File: src/rtl/prog_seq_pkg.sv
// Shared types and constants for the program sequencer.
package prog_seq_pkg;

   typedef enum logic [2:0] {
      ST_IDLE    = 3'd0,
      ST_FETCH   = 3'd1,
      ST_WAITMEM = 3'd2,
      ST_LOAD    = 3'd3,
      ST_START   = 3'd4,
      ST_EXEC    = 3'd5,
      ST_HALT    = 3'd6
   } state_t;

   localparam logic [2:0] HALT_OPCODE = 3'b111;
   localparam int         OPCODE_MSB  = 15;
   localparam int         OPCODE_LSB  = 13;

   // True when the instruction word carries the HALT opcode in its top field.
   function automatic logic is_halt(input logic [15:0] word);
      return word[OPCODE_MSB:OPCODE_LSB] == HALT_OPCODE;
   endfunction

endpackage

File: src/rtl/prog_seq_pc.sv
// Program counter: PC_W-bit register, synchronous reset to RESET_PC, increments
// (wrapping modulo 2^PC_W) when inc is high.
module prog_seq_pc #(
   parameter int unsigned     PC_W     = 8,
   parameter logic [PC_W-1:0] RESET_PC = '0
) (
   input  logic            clk,
   input  logic            reset,
   input  logic            inc,
   output logic [PC_W-1:0] pc
);

   // PC register; natural overflow of the adder gives the wrap to zero.
   always_ff @(posedge clk) begin
      if (reset) begin
         pc <= RESET_PC;
      end else if (inc) begin
         pc <= pc + PC_W'(1);
      end
   end

endmodule

File: src/rtl/prog_seq.sv
// Program sequencer: fetches one instruction per step from a synchronous
// program RAM, hands it to the cpu and waits for the cpu to finish.
// Build option: PROG_SEQ_STEP_EN selects single-step mode (one instruction per
// run request); left undefined the sequencer free-runs until HALT.
//
//   state    | meaning
//   ---------+------------------------------------------------------------
//   IDLE     | waiting for run while the cpu reports done
//   FETCH    | mem_rd strobe, latency counter cleared
//   WAITMEM  | counting RAM latency, capture word into ir_data on last cycle
//   LOAD     | ir_load strobe, decode HALT opcode
//   START    | start strobe to the cpu
//   EXEC     | cpu running; first cycle ignores cpu_w, then wait for cpu_w
//   HALT     | halted, only reset leaves
module prog_seq
   import prog_seq_pkg::*;
#(
   parameter int unsigned PC_W     = 8,
   parameter int unsigned RESET_PC = 0,
   parameter int unsigned MEM_LAT  = 1
) (
   input  logic            clk,
   input  logic            reset,
   input  logic            run,
   output logic            mem_rd,
   output logic [PC_W-1:0] mem_addr,
   input  logic [15:0]     mem_rdata,
   output logic            ir_load,
   output logic [15:0]     ir_data,
   output logic            start,
   input  logic            cpu_w,
   output logic [PC_W-1:0] pc,
   output logic            halted
);

   localparam int CNT_W = $clog2(MEM_LAT + 1);

   state_t             state;
   state_t             state_nx;
   logic [CNT_W-1:0]   lat_cnt;
   logic               lat_done;
   logic               exec_armed;
   logic               pc_inc;

   prog_seq_pc #(
      .PC_W     (PC_W),
      .RESET_PC (PC_W'(RESET_PC))
   ) u_pc (
      .clk   (clk),
      .reset (reset),
      .inc   (pc_inc),
      .pc    (pc)
   );

   assign mem_addr = pc;
   assign lat_done = (lat_cnt == CNT_W'(MEM_LAT - 1));

   // State register.
   always_ff @(posedge clk) begin
      if (reset) begin
         state <= ST_IDLE;
      end else begin
         state <= state_nx;
      end
   end

   // Next-state decode and PC increment request.
   always_comb begin
      state_nx = state;
      pc_inc   = 1'b0;
      case (state)
         ST_IDLE: begin
            if (run && cpu_w) state_nx = ST_FETCH;
         end
         ST_FETCH: begin
            state_nx = ST_WAITMEM;
         end
         ST_WAITMEM: begin
            if (lat_done) state_nx = ST_LOAD;
         end
         ST_LOAD: begin
            if (is_halt(ir_data)) state_nx = ST_HALT;
            else                  state_nx = ST_START;
         end
         ST_START: begin
            state_nx = ST_EXEC;
         end
         ST_EXEC: begin
            // cpu_w is still high on the first EXEC cycle, before the cpu reacts to start.
            if (exec_armed && cpu_w) begin
               pc_inc = 1'b1;
`ifdef PROG_SEQ_STEP_EN
               state_nx = ST_IDLE;
`else
               state_nx = ST_FETCH;
`endif
            end
         end
         ST_HALT: begin
            state_nx = ST_HALT;
         end
         default: begin
            state_nx = ST_IDLE;
         end
      endcase
   end

   // Latency counter, instruction capture and registered strobes aligned with their states.
   always_ff @(posedge clk) begin
      if (reset) begin
         lat_cnt    <= '0;
         exec_armed <= 1'b0;
         ir_data    <= '0;
         mem_rd     <= 1'b0;
         ir_load    <= 1'b0;
         start      <= 1'b0;
         halted     <= 1'b0;
      end else begin
         if (state == ST_FETCH) begin
            lat_cnt <= '0;
         end else if (state == ST_WAITMEM && !lat_done) begin
            lat_cnt <= lat_cnt + CNT_W'(1);
         end
         exec_armed <= (state == ST_EXEC);
         if (state == ST_WAITMEM && lat_done) begin
            ir_data <= mem_rdata;
         end
         mem_rd  <= (state_nx == ST_FETCH);
         ir_load <= (state_nx == ST_LOAD);
         start   <= (state_nx == ST_START);
         halted  <= (state_nx == ST_HALT);
      end
   end

endmodule

File: config.mk
export PLATFORM = asap7
export DESIGN_NAME = prog_seq
export DESIGN_NICKNAME = d
export VERILOG_FILES = /design/src/rtl/prog_seq_pkg.sv /design/src/rtl/prog_seq_pc.sv /design/src/rtl/prog_seq.sv
export SDC_FILE = /design/constraint.sdc
export NUM_CORES = 1
export LEC_CHECK = 0
export ABC_AREA = 1
export BUFFER_PORTS_ARGS = -buffer_cell BUFx2_ASAP7_75t_R
export CAP_MARGIN = 15
export CORE_MARGIN = 1.2
export CORE_UTILIZATION = 51
export CORNER = BC
export DETAILED_ROUTE_END_ITERATION = 16
export HOLD_SLACK_MARGIN = 12.0
export PLACE_DENSITY = 0.8
export SYNTH_ARGS = -nofsm -noshare
export SYNTH_HDL_FRONTEND = slang
export SYNTH_SLANG_ARGS = --single-unit
File: constraint.sdc
# times in ps, capacitances in fF
create_clock -name clk -period 200 [get_ports clk]
set_input_delay 30 -clock clk [delete_from_list [all_inputs] [get_ports clk]]
set_output_delay 30 -clock clk [all_outputs]
set_load 0.5 [all_outputs]
Yosys cells after proc, flatten, opt, wreduce, memory -nomap -nowiden
Index checks and enable logic that the tools add are counted.
{ "totals": {"reg_bits": 33, "output_inout_bits": 36, "word_cells": 36} }
{ "classes": {"n_addsub": 2, "eq_ne": 11, "n_mux": 7, "n_bitwise": 1, "reduce_logical": 6} }
{ "op_table": {"columns": ["op", "count"], "rows": [
  ["3-bit case mux with 7 select lines", 1],
  ["3-bit equality test, second input constant", 6],
  ["3-bit by 2-bit equality test with 1-bit output, second input constant", 3],
  ["3-bit 2-to-1 mux", 3],
  ["8-bit by 1-bit adder with 8-bit output, second input constant", 1],
  ["3-bit by 1-bit equality test with 1-bit output, second input constant", 2],
  ["1-bit logical AND", 4],
  ["3-bit zero test", 1],
  ["1-bit 2-to-1 mux", 2],
  ["2-bit 2-to-1 mux", 1],
  ["2-bit OR reduction", 1],
  ["1-bit adder, second input constant", 1],
  ["1-bit NOT", 1]
]} }

Depth between registers and ports, before layout
Gate-level depths: netlist of run 1.
{ "depth": {"word_depth": 4, "mapped_depth": 7, "ltp_nobuf": 7} }

Modules after synthesis
A second synthesis of run 1 with hierarchy kept.
{ "hier_totals": {"hier_cells": 202, "area_unflattened_um2": 24.626} }
{ "by_module_without_submodules": {"columns": ["mod", "n_inst", "cells_per_inst", "area_per_inst_um2"], "rows": [
  ["prog_seq", 1, 152, 18.298],
  ["prog_seq_pc", 1, 50, 6.328]
]} }

Least setup slack after synthesis of run 1
OpenSTA, ideal clock, no wires.
{ "synth_path": {"path_kind": "register to register", "startpoint": "register state[0]", "endpoint": "register ir_data[0]", "setup_time_ps": 15.0, "arrival_time_ps": 155.3, "required_time_ps": 185.0, "slack_ps": 29.7, "stages_incl_launch_ff": 8, "path_buffers": 1, "synth_period_minus_slack_ps": 170.3, "cell_sequence": "DFFHQNx1 INVx3 NOR2x2 NAND2x2 NOR2x2 INVx3 BUFx4f OA21x2"} }
{ "synth_between": {"elab_chain_len": 2} }
{ "synth_rtl": {"columns": ["element", "line_no", "source"], "rows": [
  ["from (decl)", "prog_seq.sv:38", "state_t state;"],
  ["from (signal assigned)", "prog_seq.sv:63", "state <= state_nx;"],
  ["3-bit by 2-bit equality test with 1-bit output", "prog_seq.sv:125", "if (state == ST_WAITMEM && lat_done) begin"],
  ["1-bit logical AND", "prog_seq.sv:125", null],
  ["to (signal assigned)", "prog_seq.sv:126", "ir_data <= mem_rdata;"],
  ["to (decl)", "prog_seq.sv:29", "output logic [15:0] ir_data,"]
]} }
No other way between the ends.
A chain may end at the register's enable or synchronous reset.

Worst setup path after layout of run 1
{ "layout_path": {"startpoint": "register state[0]", "endpoint": "register u_pc.pc[7]"} }
{ "layout_between": {"elab_chain_len": 2} }
{ "layout_rtl": {"columns": ["element", "line_no", "source"], "rows": [
  ["3-bit equality test", "prog_seq.sv:71", "case (state)"],
  ["1-bit 2-to-1 mux", "prog_seq.sv:71", null],
  ["to (signal assigned)", "prog_seq_pc.sv:18", "pc <= pc + PC_W'(1);"],
  ["to (decl)", "prog_seq_pc.sv:10", "output logic [PC_W-1:0] pc"]
]} }
No other way between the ends.

==> impl_results.md, run 1 <==
- Area after DPL: 26.4 um2
- Avg Cell Area, Syn: 0.128 um2
- CTS H-tree lvls: 2
- Fin util: 70.2%
- Syn nets: 190
- Fmax: 6110 MHz
- Main combinational cell family by area after synthesis: simple AND/OR/NAND/NOR gates
- Row count: 23
- Crit path kind: flip-flop to flip-flop
- CTS tree: done
- Post-CTS setup buffer count: 0
- Status: finished, final reports clean
- Total CTS buffers: 5
- Post-synth top area share: 44.1%
- Gpl congestion: 0.505
- Post-synthesis compound-gate area fraction: 20.7%
- Pre-antenna DRT Iters: 2
- Clk pin slew, worst setup/hold paths: 22 ps
- Total power: 708 uW
- Final worst slack: 36.3 ps
- Hpwl dp: 294 um
- Finished Layout Cells: 287
- Gr busiest metal: M3
- Total gr overflow: 0
- Initial Util: 54.2%
- Grt M2 use: 10.9%
- Hold Startpoint: mem_rdata[10]
- Avg WL per Cell: 1.30 um
- DRT Wirelength: 374 um
- Hold buffers post-CTS: 17
- Max_slew headroom: 83.8%
- Number of diodes: 0
- Xor/xnor share of the synthesized area: 0%
- Simple-gate portion of the synthesized area: 21.8%
- Critical Path Source: state[0]$_SDFF_PP0_
- Slew @ Worst Pin: 51.8 ps
- Max Cap Viol: 0
- Root buffer cell: BUFx2
- Post-DR vias/cell: 5.25
- Pin count of the biggest net entering global routing: 21
- Chip Width: 8.94 um
- Total placed cells including tap cells: 262
- Design area: 28.2 um2
- Hold WC Path Type: primary input to flip-flop
- Via count: 1507
- CP Max Fanout: 4
- GRT M4 Usage: 4.22%
- Fin nets: 260
- Die Height: 8.94 um
- Core ar.: 40.2 um2
- GRT Util Overall: 6.22%
- Post-DRT Antenna Nets: 0
- Top cells by area, synth: DFFHQNx1 (44%), OA21x2 (15%), INVx1 (7.2%)
- Ys Warns: 1
- Largest area contributor in the netlist: DFFHQNx1
- Clock Skew: 2.81 ps
- Clk sinks: 33
- Iter 0 DRT Violations: 18
- Vias in the first global route: 1573
- Layout area overhead: 29.6%
- Clk buf depth: 2
- Lkg Pwr: 17.9 nW
- Final min period: 164 ps
- Adder-cell share of the synthesized area: 0%
- Power Dens Cells: 25100 nW/um2
- Count of cell types in the netlist: 24
- M3 global-route usage: 12.3%
- Final slew viol count: 0
- First-pass GRT wire length: 623 um
- Post-Syn Area: 21.8 um2
- TNS Setup: 0 ps
- Yosys reg bits: 33
- Fin. Hold Viols: 0
- Die area: 79.9 um2
- Post-route DRC violation count: 0
- WHS: 17.2 ps
- Layout cell share with drive strength beyond 1: 56.4%
- R2r startpoint: state[0]$_SDFF_PP0_
- Tcrit/Tclk final: 81.8%
- Worst-Skew Late Latency: 36 ps
- Max VDD drop: 7080 uV
- Setup crit end kind: flip-flop
- Number of port buffers: 55
- Req. time, crit path: 230 ps
- DP Worst Slack: 32.5 ps
- CP arrival: 193 ps
- RSZ-0062 raised after global routing: no
- Sequential area share after synthesis: 44.1%
- Setup violators final: 0
- # resized after CTS: 0
- CP startpoint kind: flip-flop
- Io pins: 56
- Cells after Synth: 170
## logic make-up (layout without fill, tap and decap cells)
kind of cell	count (synthesis)	count (layout)
buffers and inverters	52	123
AND/OR/NAND/NOR	43	43
AO/OA/AOI/OAI	42	42
flip-flops	33	33
## final timing paths
path                              endpoint  depth (start not counted)  slack [ps]
hold reg to reg    u_pc.pc[3]$_SDFFE_PP0P_                          1          43
setup reg to reg   u_pc.pc[7]$_SDFFE_PP0P_                          7          36
hold / removal    ir_data[10]$_SDFFE_PP0P_                          3          17
setup / recovery   u_pc.pc[7]$_SDFFE_PP0P_                          7          36
## final cells by class
| cell class | instances | area, um2 |
|---|---|---|
| Fill cell | 210 | 12.0 |
| Sequential cell | 33 | 9.62 |
| Multi-Input combinational cell | 85 | 9.26 |
| Timing Repair Buffer | 76 | 5.66 |
| Inverter | 39 | 1.78 |
| Tap cell | 46 | 1.34 |
| Clock buffer | 8 | 0.583 |
## where the power goes
group          internal, mW  switching (mW)
registers             0.319          0.0190
clock network        0.0527          0.0787
logic                 0.127           0.111
total                 0.499           0.209
## worst max-delay path, stage by stage (launching register included)
cell      delay (ps)
DFFHQNx1          46
BUFx3             20
NOR2x2            12
NAND3x2           22
NOR2x2            16
NAND3x1           19
OAI21x1           13
NOR2x2             7
## Yosys cell counts, drive strengths merged
cell type and n:
INV 39, DFFHQN 33, OA21 33, NOR2 16
BUF 13, NAND2 9, AND3 8, AND2 4
NAND3 4, OAI21 3, AND4 2, AO21 2
AOI211 1, AOI21 1, AOI221 1, OA211 1
## placed cells by master, fill, tap and decap left out, drive strengths merged
master,count
AND2,4
AND3,8
AND4,2
AO21,2
AOI21,1
AOI211,1
AOI221,1
BUF,84
DFFHQN,33
INV,39
NAND2,9
NAND3,4
NOR2,16
OA21,33
OA211,1
OAI21,3
## registers in the layout, indices dropped and copies added (netlist names)
name,flops
exec_armed,1
halted,1
ir_data,16
ir_load,1
lat_cnt,1
mem_rd,1
start,1
state,3
u_pc.pc,8
## metal layers
layer	vias up	wire, um	share of wire (%)
M1	658	-	-
M2	733	128	34
M4	41	38	10
M7	-	0	0
M5	0	31	8.3
M3	75	176	47
M6	0	0	0
No activity file was read; power rests on OpenSTA's default activity.
==> inputs of run 2 (changes only) <==
--- a/config.mk
+++ b/config.mk
@@ -9,11 +9,11 @@
 export BUFFER_PORTS_ARGS = -buffer_cell BUFx2_ASAP7_75t_R
 export CAP_MARGIN = 15
 export CORE_MARGIN = 1.2
-export CORE_UTILIZATION = 51
+export CORE_UTILIZATION = 46
 export CORNER = BC
 export DETAILED_ROUTE_END_ITERATION = 16
 export HOLD_SLACK_MARGIN = 12.0
-export PLACE_DENSITY = 0.8
+export PLACE_DENSITY = 0.77
 export SYNTH_ARGS = -nofsm -noshare
 export SYNTH_HDL_FRONTEND = slang
 export SYNTH_SLANG_ARGS = --single-unit
==> constraint.sdc (replaced) <==
# times in ps, capacitances in fF
create_clock -name clk -period 140 [get_ports clk]
set_input_delay 21 -clock clk [delete_from_list [all_inputs] [get_ports clk]]
set_output_delay 21 -clock clk [all_outputs]
set_load 0.5 [all_outputs]
==> impl_results.md, run 2 (synthesis results as in run 1) <==
- Total CTS buffers: 5
- Max_slew headroom: 88.8%
- Setup violators final: 31
- Area after DPL: 28.4 um2
- Number of port buffers: 55
- Req. time, crit path: 169 ps
- Fin. Hold Viols: 0
- Design area: 33.3 um2
- GRT Util Overall: 6.48%
- Number of diodes: 0
- Iter 0 DRT Violations: 25
- Post-DRT Antenna Nets: 0
- Worst-Skew Late Latency: 37 ps
- DRT Wirelength: 451 um
- CP startpoint kind: flip-flop
- Clk pin slew, worst setup/hold paths: 22 ps
- Crit path kind: flip-flop to flip-flop
- Root buffer cell: BUFx2
- Fin nets: 308
- Core ar.: 44.1 um2
- Max VDD drop: 7810 uV
- Clk buf depth: 2
- Post-route M2 wirelength: 152 um
- Initial Util: 49.4%
- CTS H-tree lvls: 2
- Io pins: 56
- Pre-antenna DRT Iters: 2
- Avg WL per Cell: 1.34 um
- Slew @ Worst Pin: 36.0 ps
- Lkg Pwr: 24.3 nW
- Layout area overhead: 52.8%
- Max Cap Viol: 0
- Setup crit end kind: flip-flop
- R2R Setup Slk: -19 ps
- Die area: 86.2 um2
- Clk sinks: 33
- CTS tree: done
- CP Max Fanout: 7
- Total gr overflow: 0
- DR WL M3: 226 um
- Reg with most FFs: ir_data
- Gpl congestion: 0.506
- Layout cell share with drive strength beyond 1: 68.1%
- Pin count of the biggest net entering global routing: 21
- DP Worst Slack: -20.8 ps
- Max FFs per register: 16
- Tcrit/Tclk final: 113%
- RSZ-0062 raised after global routing: yes
- Final worst slack: -18.5 ps
- Fmax: 6310 MHz
- Power Dens Cells: 32000 nW/um2
- Via count: 1773
- Failing checks: setup timing
- Clock Skew: 3.17 ps
- CP arrival: 187 ps
- Final slew viol count: 0
- Vias in the first global route: 1787
- Status: finished with violations
- M4 wire length: 41 um
- First-pass GRT wire length: 719 um
- Row count: 24
- Top Registers: ir_data: 16 flops, u_pc.pc: 8 flops, state: 3 flops
- Commonest non-fill, non-tap cell in the layout: BUFx2
- Hold WC Path Type: primary input to flip-flop
- Final min period: 159 ps
- Die Height: 9.28 um
- Post-route DRC violation count: 0
- Most frequent cells in the layout: BUFx2 (88), BUFx3 (34), OA21x2 (33)
- Hpwl dp: 320 um
- Chip Width: 9.28 um
- Post-DR vias/cell: 5.28
==> run 2: cell count changes in the layout (fill, tap and decap cells not counted), sizes merged <==
cell,previous run,this run
BUF,84,131
==> run 2: layout make-up <==
| cell class | instances | area [um2] |
|---|---|---|
| clock buffer | 7 | 0.554 |
| fill | 198 | 10.8 |
| inverter | 39 | 1.95 |
| multi-input combinational | 85 | 9.62 |
| sequential | 33 | 9.67 |
| tap | 48 | 1.40 |
| timing repair buffer | 124 | 10.1 |
==> run 2: timing repair <==
item / in CTS / in global routing
gates resized for setup: 16 / 14
hold buffers: 33 / 0
endpoints found under the setup margin: 39 / 40
setup buffers: 7 / 6
endpoints found under the hold margin: 19 / 0
pin swaps: 9 / 3
==> run 2: per-layer routing <==
| metal | global-route usage (%) | vias to the layer above | part of all wire (%) |
|---|---|---|---|
| M4 | 3.33 | 37 | 9.1 |
| M7 | 0 | - | 0 |
| M6 | 0 | 0 | 0 |
| M5 | 3.46 | 0 | 6.7 |
| M2 | 11.5 | 888 | 34 |
| M1 | - | 752 | - |
| M3 | 13.3 | 96 | 50 |
==> run 2: metrics by stage <==
step	std cells	TNS (ps)	hold slack, ps	power [mW]	utilization, %
final	336	-393	16.9	1.06	75.6
after detailed placement	283	-490	37.8	0.852	64.5
after floorplan	170	-392	16.3	0.760	-
after global routing	336	-567	15.8	1.10	75.6
after global placement	283	-450	37.8	0.850	64.5
after CTS	330	-352	16.4	1.06	73.5
==> run 2: worst paths after layout <==
| check | startpoint | end | cells past startpoint |
|---|---|---|---|
| max | state[0]$_SDFF_PP0_ | ir_data[6]$_SDFFE_PP0P_ | 7 |
| min | reset | u_pc.pc[3]$_SDFFE_PP0P_ | 4 |
| max reg2reg | state[0]$_SDFF_PP0_ | ir_data[6]$_SDFFE_PP0P_ | 7 |
| min reg2reg | u_pc.pc[7]$_SDFFE_PP0P_ | u_pc.pc[7]$_SDFFE_PP0P_ | 2 |
==> run 2: worst max-delay path, cell delays in order (launching register included) <==
cell      delay (ps)
DFFHQNx2          53
INVx3              9
NOR2x2            10
NAND2x2            9
NOR2x2            17
BUFx6f            18
OA21x2            16
OA21x2            15
==> run 2: power breakdown <==
| part | total [mW] | switching (mW) | internal, mW |
|---|---|---|---|
| sequential | 0.489 | 0.0316 | 0.458 |
| combinational | 0.389 | 0.170 | 0.218 |
| clock | 0.187 | 0.112 | 0.0744 |
| total | 1.06 | 0.314 | 0.750 |
==> inputs of run 3 (changes only) <==
--- a/config.mk
+++ b/config.mk
@@ -14,6 +14,7 @@
 export DETAILED_ROUTE_END_ITERATION = 16
 export HOLD_SLACK_MARGIN = 12.0
 export PLACE_DENSITY = 0.77
+export REMOVE_ABC_BUFFERS = 1
 export SYNTH_ARGS = -nofsm -noshare
 export SYNTH_HDL_FRONTEND = slang
 export SYNTH_SLANG_ARGS = --single-unit
==> impl_results.md, run 3 (synthesis results as in run 1) <==
- Area after DPL: 28.3 um2
- Post-route M2 wirelength: 174 um
- DR WL M3: 254 um
- Setup violators final: 31
- Post-DR vias/cell: 5.38
- Internal power: 766 uW
- Most frequent cells in the layout: BUFx2 (86), BUFx3 (37), OA21x2 (33), DFFHQNx1 (33), INVx1 (32)
- Finished Layout Cells: 339
- Commonest non-fill, non-tap cell in the layout: BUFx2
- Number of port buffers: 55
- Hold WC Path Type: primary input to flip-flop
- Req. time, crit path: 172 ps
- Iter 0 DRT Violations: 4
- Avg WL per Cell: 1.49 um
- FF-to-FF End: u_pc.pc[2]$_SDFFE_PP0P_
- CP Max Fanout: 4
- Hold Startpoint: reset
- Number of diodes: 0
- Total gr overflow: 0
- Max_slew headroom: 89.1%
- M4 wire length: 43 um
- Status: finished with violations
- CTS tree: done
- GRT Util Overall: 7.54%
- Fin. Hold Viols: 0
- Count of cells along the worst hold path: 4
- Logic gate share of total power: 38.8%
- Power Dens Cells: 33200 nW/um2
- Clk pwr share: 18.4%
- Max VDD drop: 7010 uV
- CTS H-tree lvls: 2
- Via count: 1823
- Fin nets: 310
- First-pass GRT wire length: 820 um
- Pre-antenna DRT Iters: 2
- Crit path kind: flip-flop to flip-flop
- Reg with most FFs: ir_data
- Chip Width: 9.28 um
- Worst Reg-to-Reg Cells: 7
- Fmax: 6280 MHz
- Switching share of total power: 30.8%
- Root buffer cell: BUFx2
- Net load switching power: 340 uW
- Clk pin slew, worst setup/hold paths: 24 ps
- Total CTS buffers: 5
- Core ar.: 44.1 um2
- R2R Setup Slk: -19 ps
- Final min period: 159 ps
- Setup crit end kind: flip-flop
- Io pins: 56
- CP arrival: 191 ps
- Tcrit/Tclk final: 114%
- R2r startpoint: state[0]$_SDFF_PP0_
- Row count: 24
- Total power: 1.11 mW
- Total placed cells including tap cells: 283
- Pin count of the biggest net entering global routing: 19
- Failing checks: setup timing
- Slew @ Worst Pin: 34.9 ps
- Vias in the first global route: 1851
- Clk sinks: 33
- CP startpoint kind: flip-flop
- RSZ-0062 raised after global routing: yes
- WHS: 16.3 ps
- Final worst slack: -19.2 ps
- DRT Wirelength: 504 um
- Final slew viol count: 0
- Die area: 86.2 um2
- Layout area overhead: 52.6%
- Worst-Skew Late Latency: 38 ps
- Layout cell share with drive strength beyond 1: 66.0%
- Max Cap Viol: 0
- Initial Util: 49.4%
- Hold Crit Endpoint: state[0]$_SDFF_PP0_
- Gpl congestion: 0.490
- Hpwl dp: 318 um
- Lkg Pwr: 24.0 nW
- Clock Skew: 3.59 ps
- Design area: 33.3 um2
- Top Registers: ir_data: 16 flops, u_pc.pc: 8 flops, state: 3 flops
- Post-route DRC violation count: 0
- Die Height: 9.28 um
- Sequential share of power: 42.8%
- Post-DRT Antenna Nets: 0
- Max FFs per register: 16
- Clk buf depth: 2
## run 3: changes by cell type in the layout (fill, tap and decap cells not counted), sizes merged
| cell | previous run | this run |
|---|---|---|
| NOR2 | 16 | 17 |
| INV | 39 | 41 |
## run 3: layout make-up
| type | instances | area (um2) |
|---|---|---|
| Timing Repair Buffer | 124 | 10.1 |
| Clock buffer | 7 | 0.554 |
| Timing Repair inverter | 1 | 0.0729 |
| Clock inverter | 1 | 0.0729 |
| Sequential cell | 33 | 9.62 |
| Inverter | 39 | 1.87 |
| Fill cell | 201 | 10.8 |
| Tap cell | 48 | 1.40 |
| Multi-Input combinational cell | 86 | 9.59 |
## run 3: worst max-delay path by stage
stage / slack [ps] / cells after the start / end / from
6_report: -19 / 7 / u_pc.pc[2]$_SDFFE_PP0P_ / state[0]$_SDFF_PP0_
5_1_grt: -24 / 7 / u_pc.pc[2]$_SDFFE_PP0P_ / state[0]$_SDFF_PP0_
4_1_cts: -16 / 7 / u_pc.pc[6]$_SDFFE_PP0P_ / state[0]$_SDFF_PP0_
3_5_place_dp: -22 / 7 / u_pc.pc[7]$_SDFFE_PP0P_ / state[0]$_SDFF_PP0_
3_3_place_gp: -20 / 7 / u_pc.pc[7]$_SDFFE_PP0P_ / state[0]$_SDFF_PP0_
2_1_floorplan: -33 / 6 / ir_data[0]$_SDFFE_PP0P_ / state[0]$_SDFF_PP0_
## run 3: metal layers
metal	part of all wire [%]	track usage, %
M6	0	0
M4	8.5	3.05
M2	35	14.0
M3	50	15.8
M5	6.2	3.70
M7	0	0
## run 3: power groups by stage
stage	sequential [mW]	clock, mW	combinational [mW]
5_1_grt	0.476	0.213	0.452
6_report	0.473	0.203	0.429
4_1_cts	0.474	0.204	0.421
3_5_place_dp	0.491	0	0.367
3_3_place_gp	0.490	0	0.364
2_1_floorplan	0.504	0	0.231
## run 3: metrics by stage
step / setup TNS [ps] / util, % / setup WS, ps
floorplan: -766 / - / -33.0
global route: -524 / 75.5 / -24.0
finish: -352 / 75.5 / -19.2
CTS: -305 / 74.7 / -16.2
global placement: -393 / 64.1 / -19.8
detailed placement: -422 / 64.1 / -22.4
## run 3: repair_timing
| action | 4_1_cts | 5_1_grt |
|---|---|---|
| gates resized for setup | 14 | 8 |
| hold buffers | 33 | 0 |
| setup endpoints to repair | 38 | 42 |
| setup buffers | 11 | 3 |
| gates cloned | 2 | 0 |
| hold endpoints to repair | 19 | 0 |
| pin swaps | 25 | 5 |
## run 3: critical path, cell delays in order, from the launching register on
cell and delay [ps]:
DFFHQNx1 46, BUFx3 21, NOR2x2 11, NAND3x2 12
INVx1 19, NAND2x1 13, NAND2x1 11, AND3x1 19
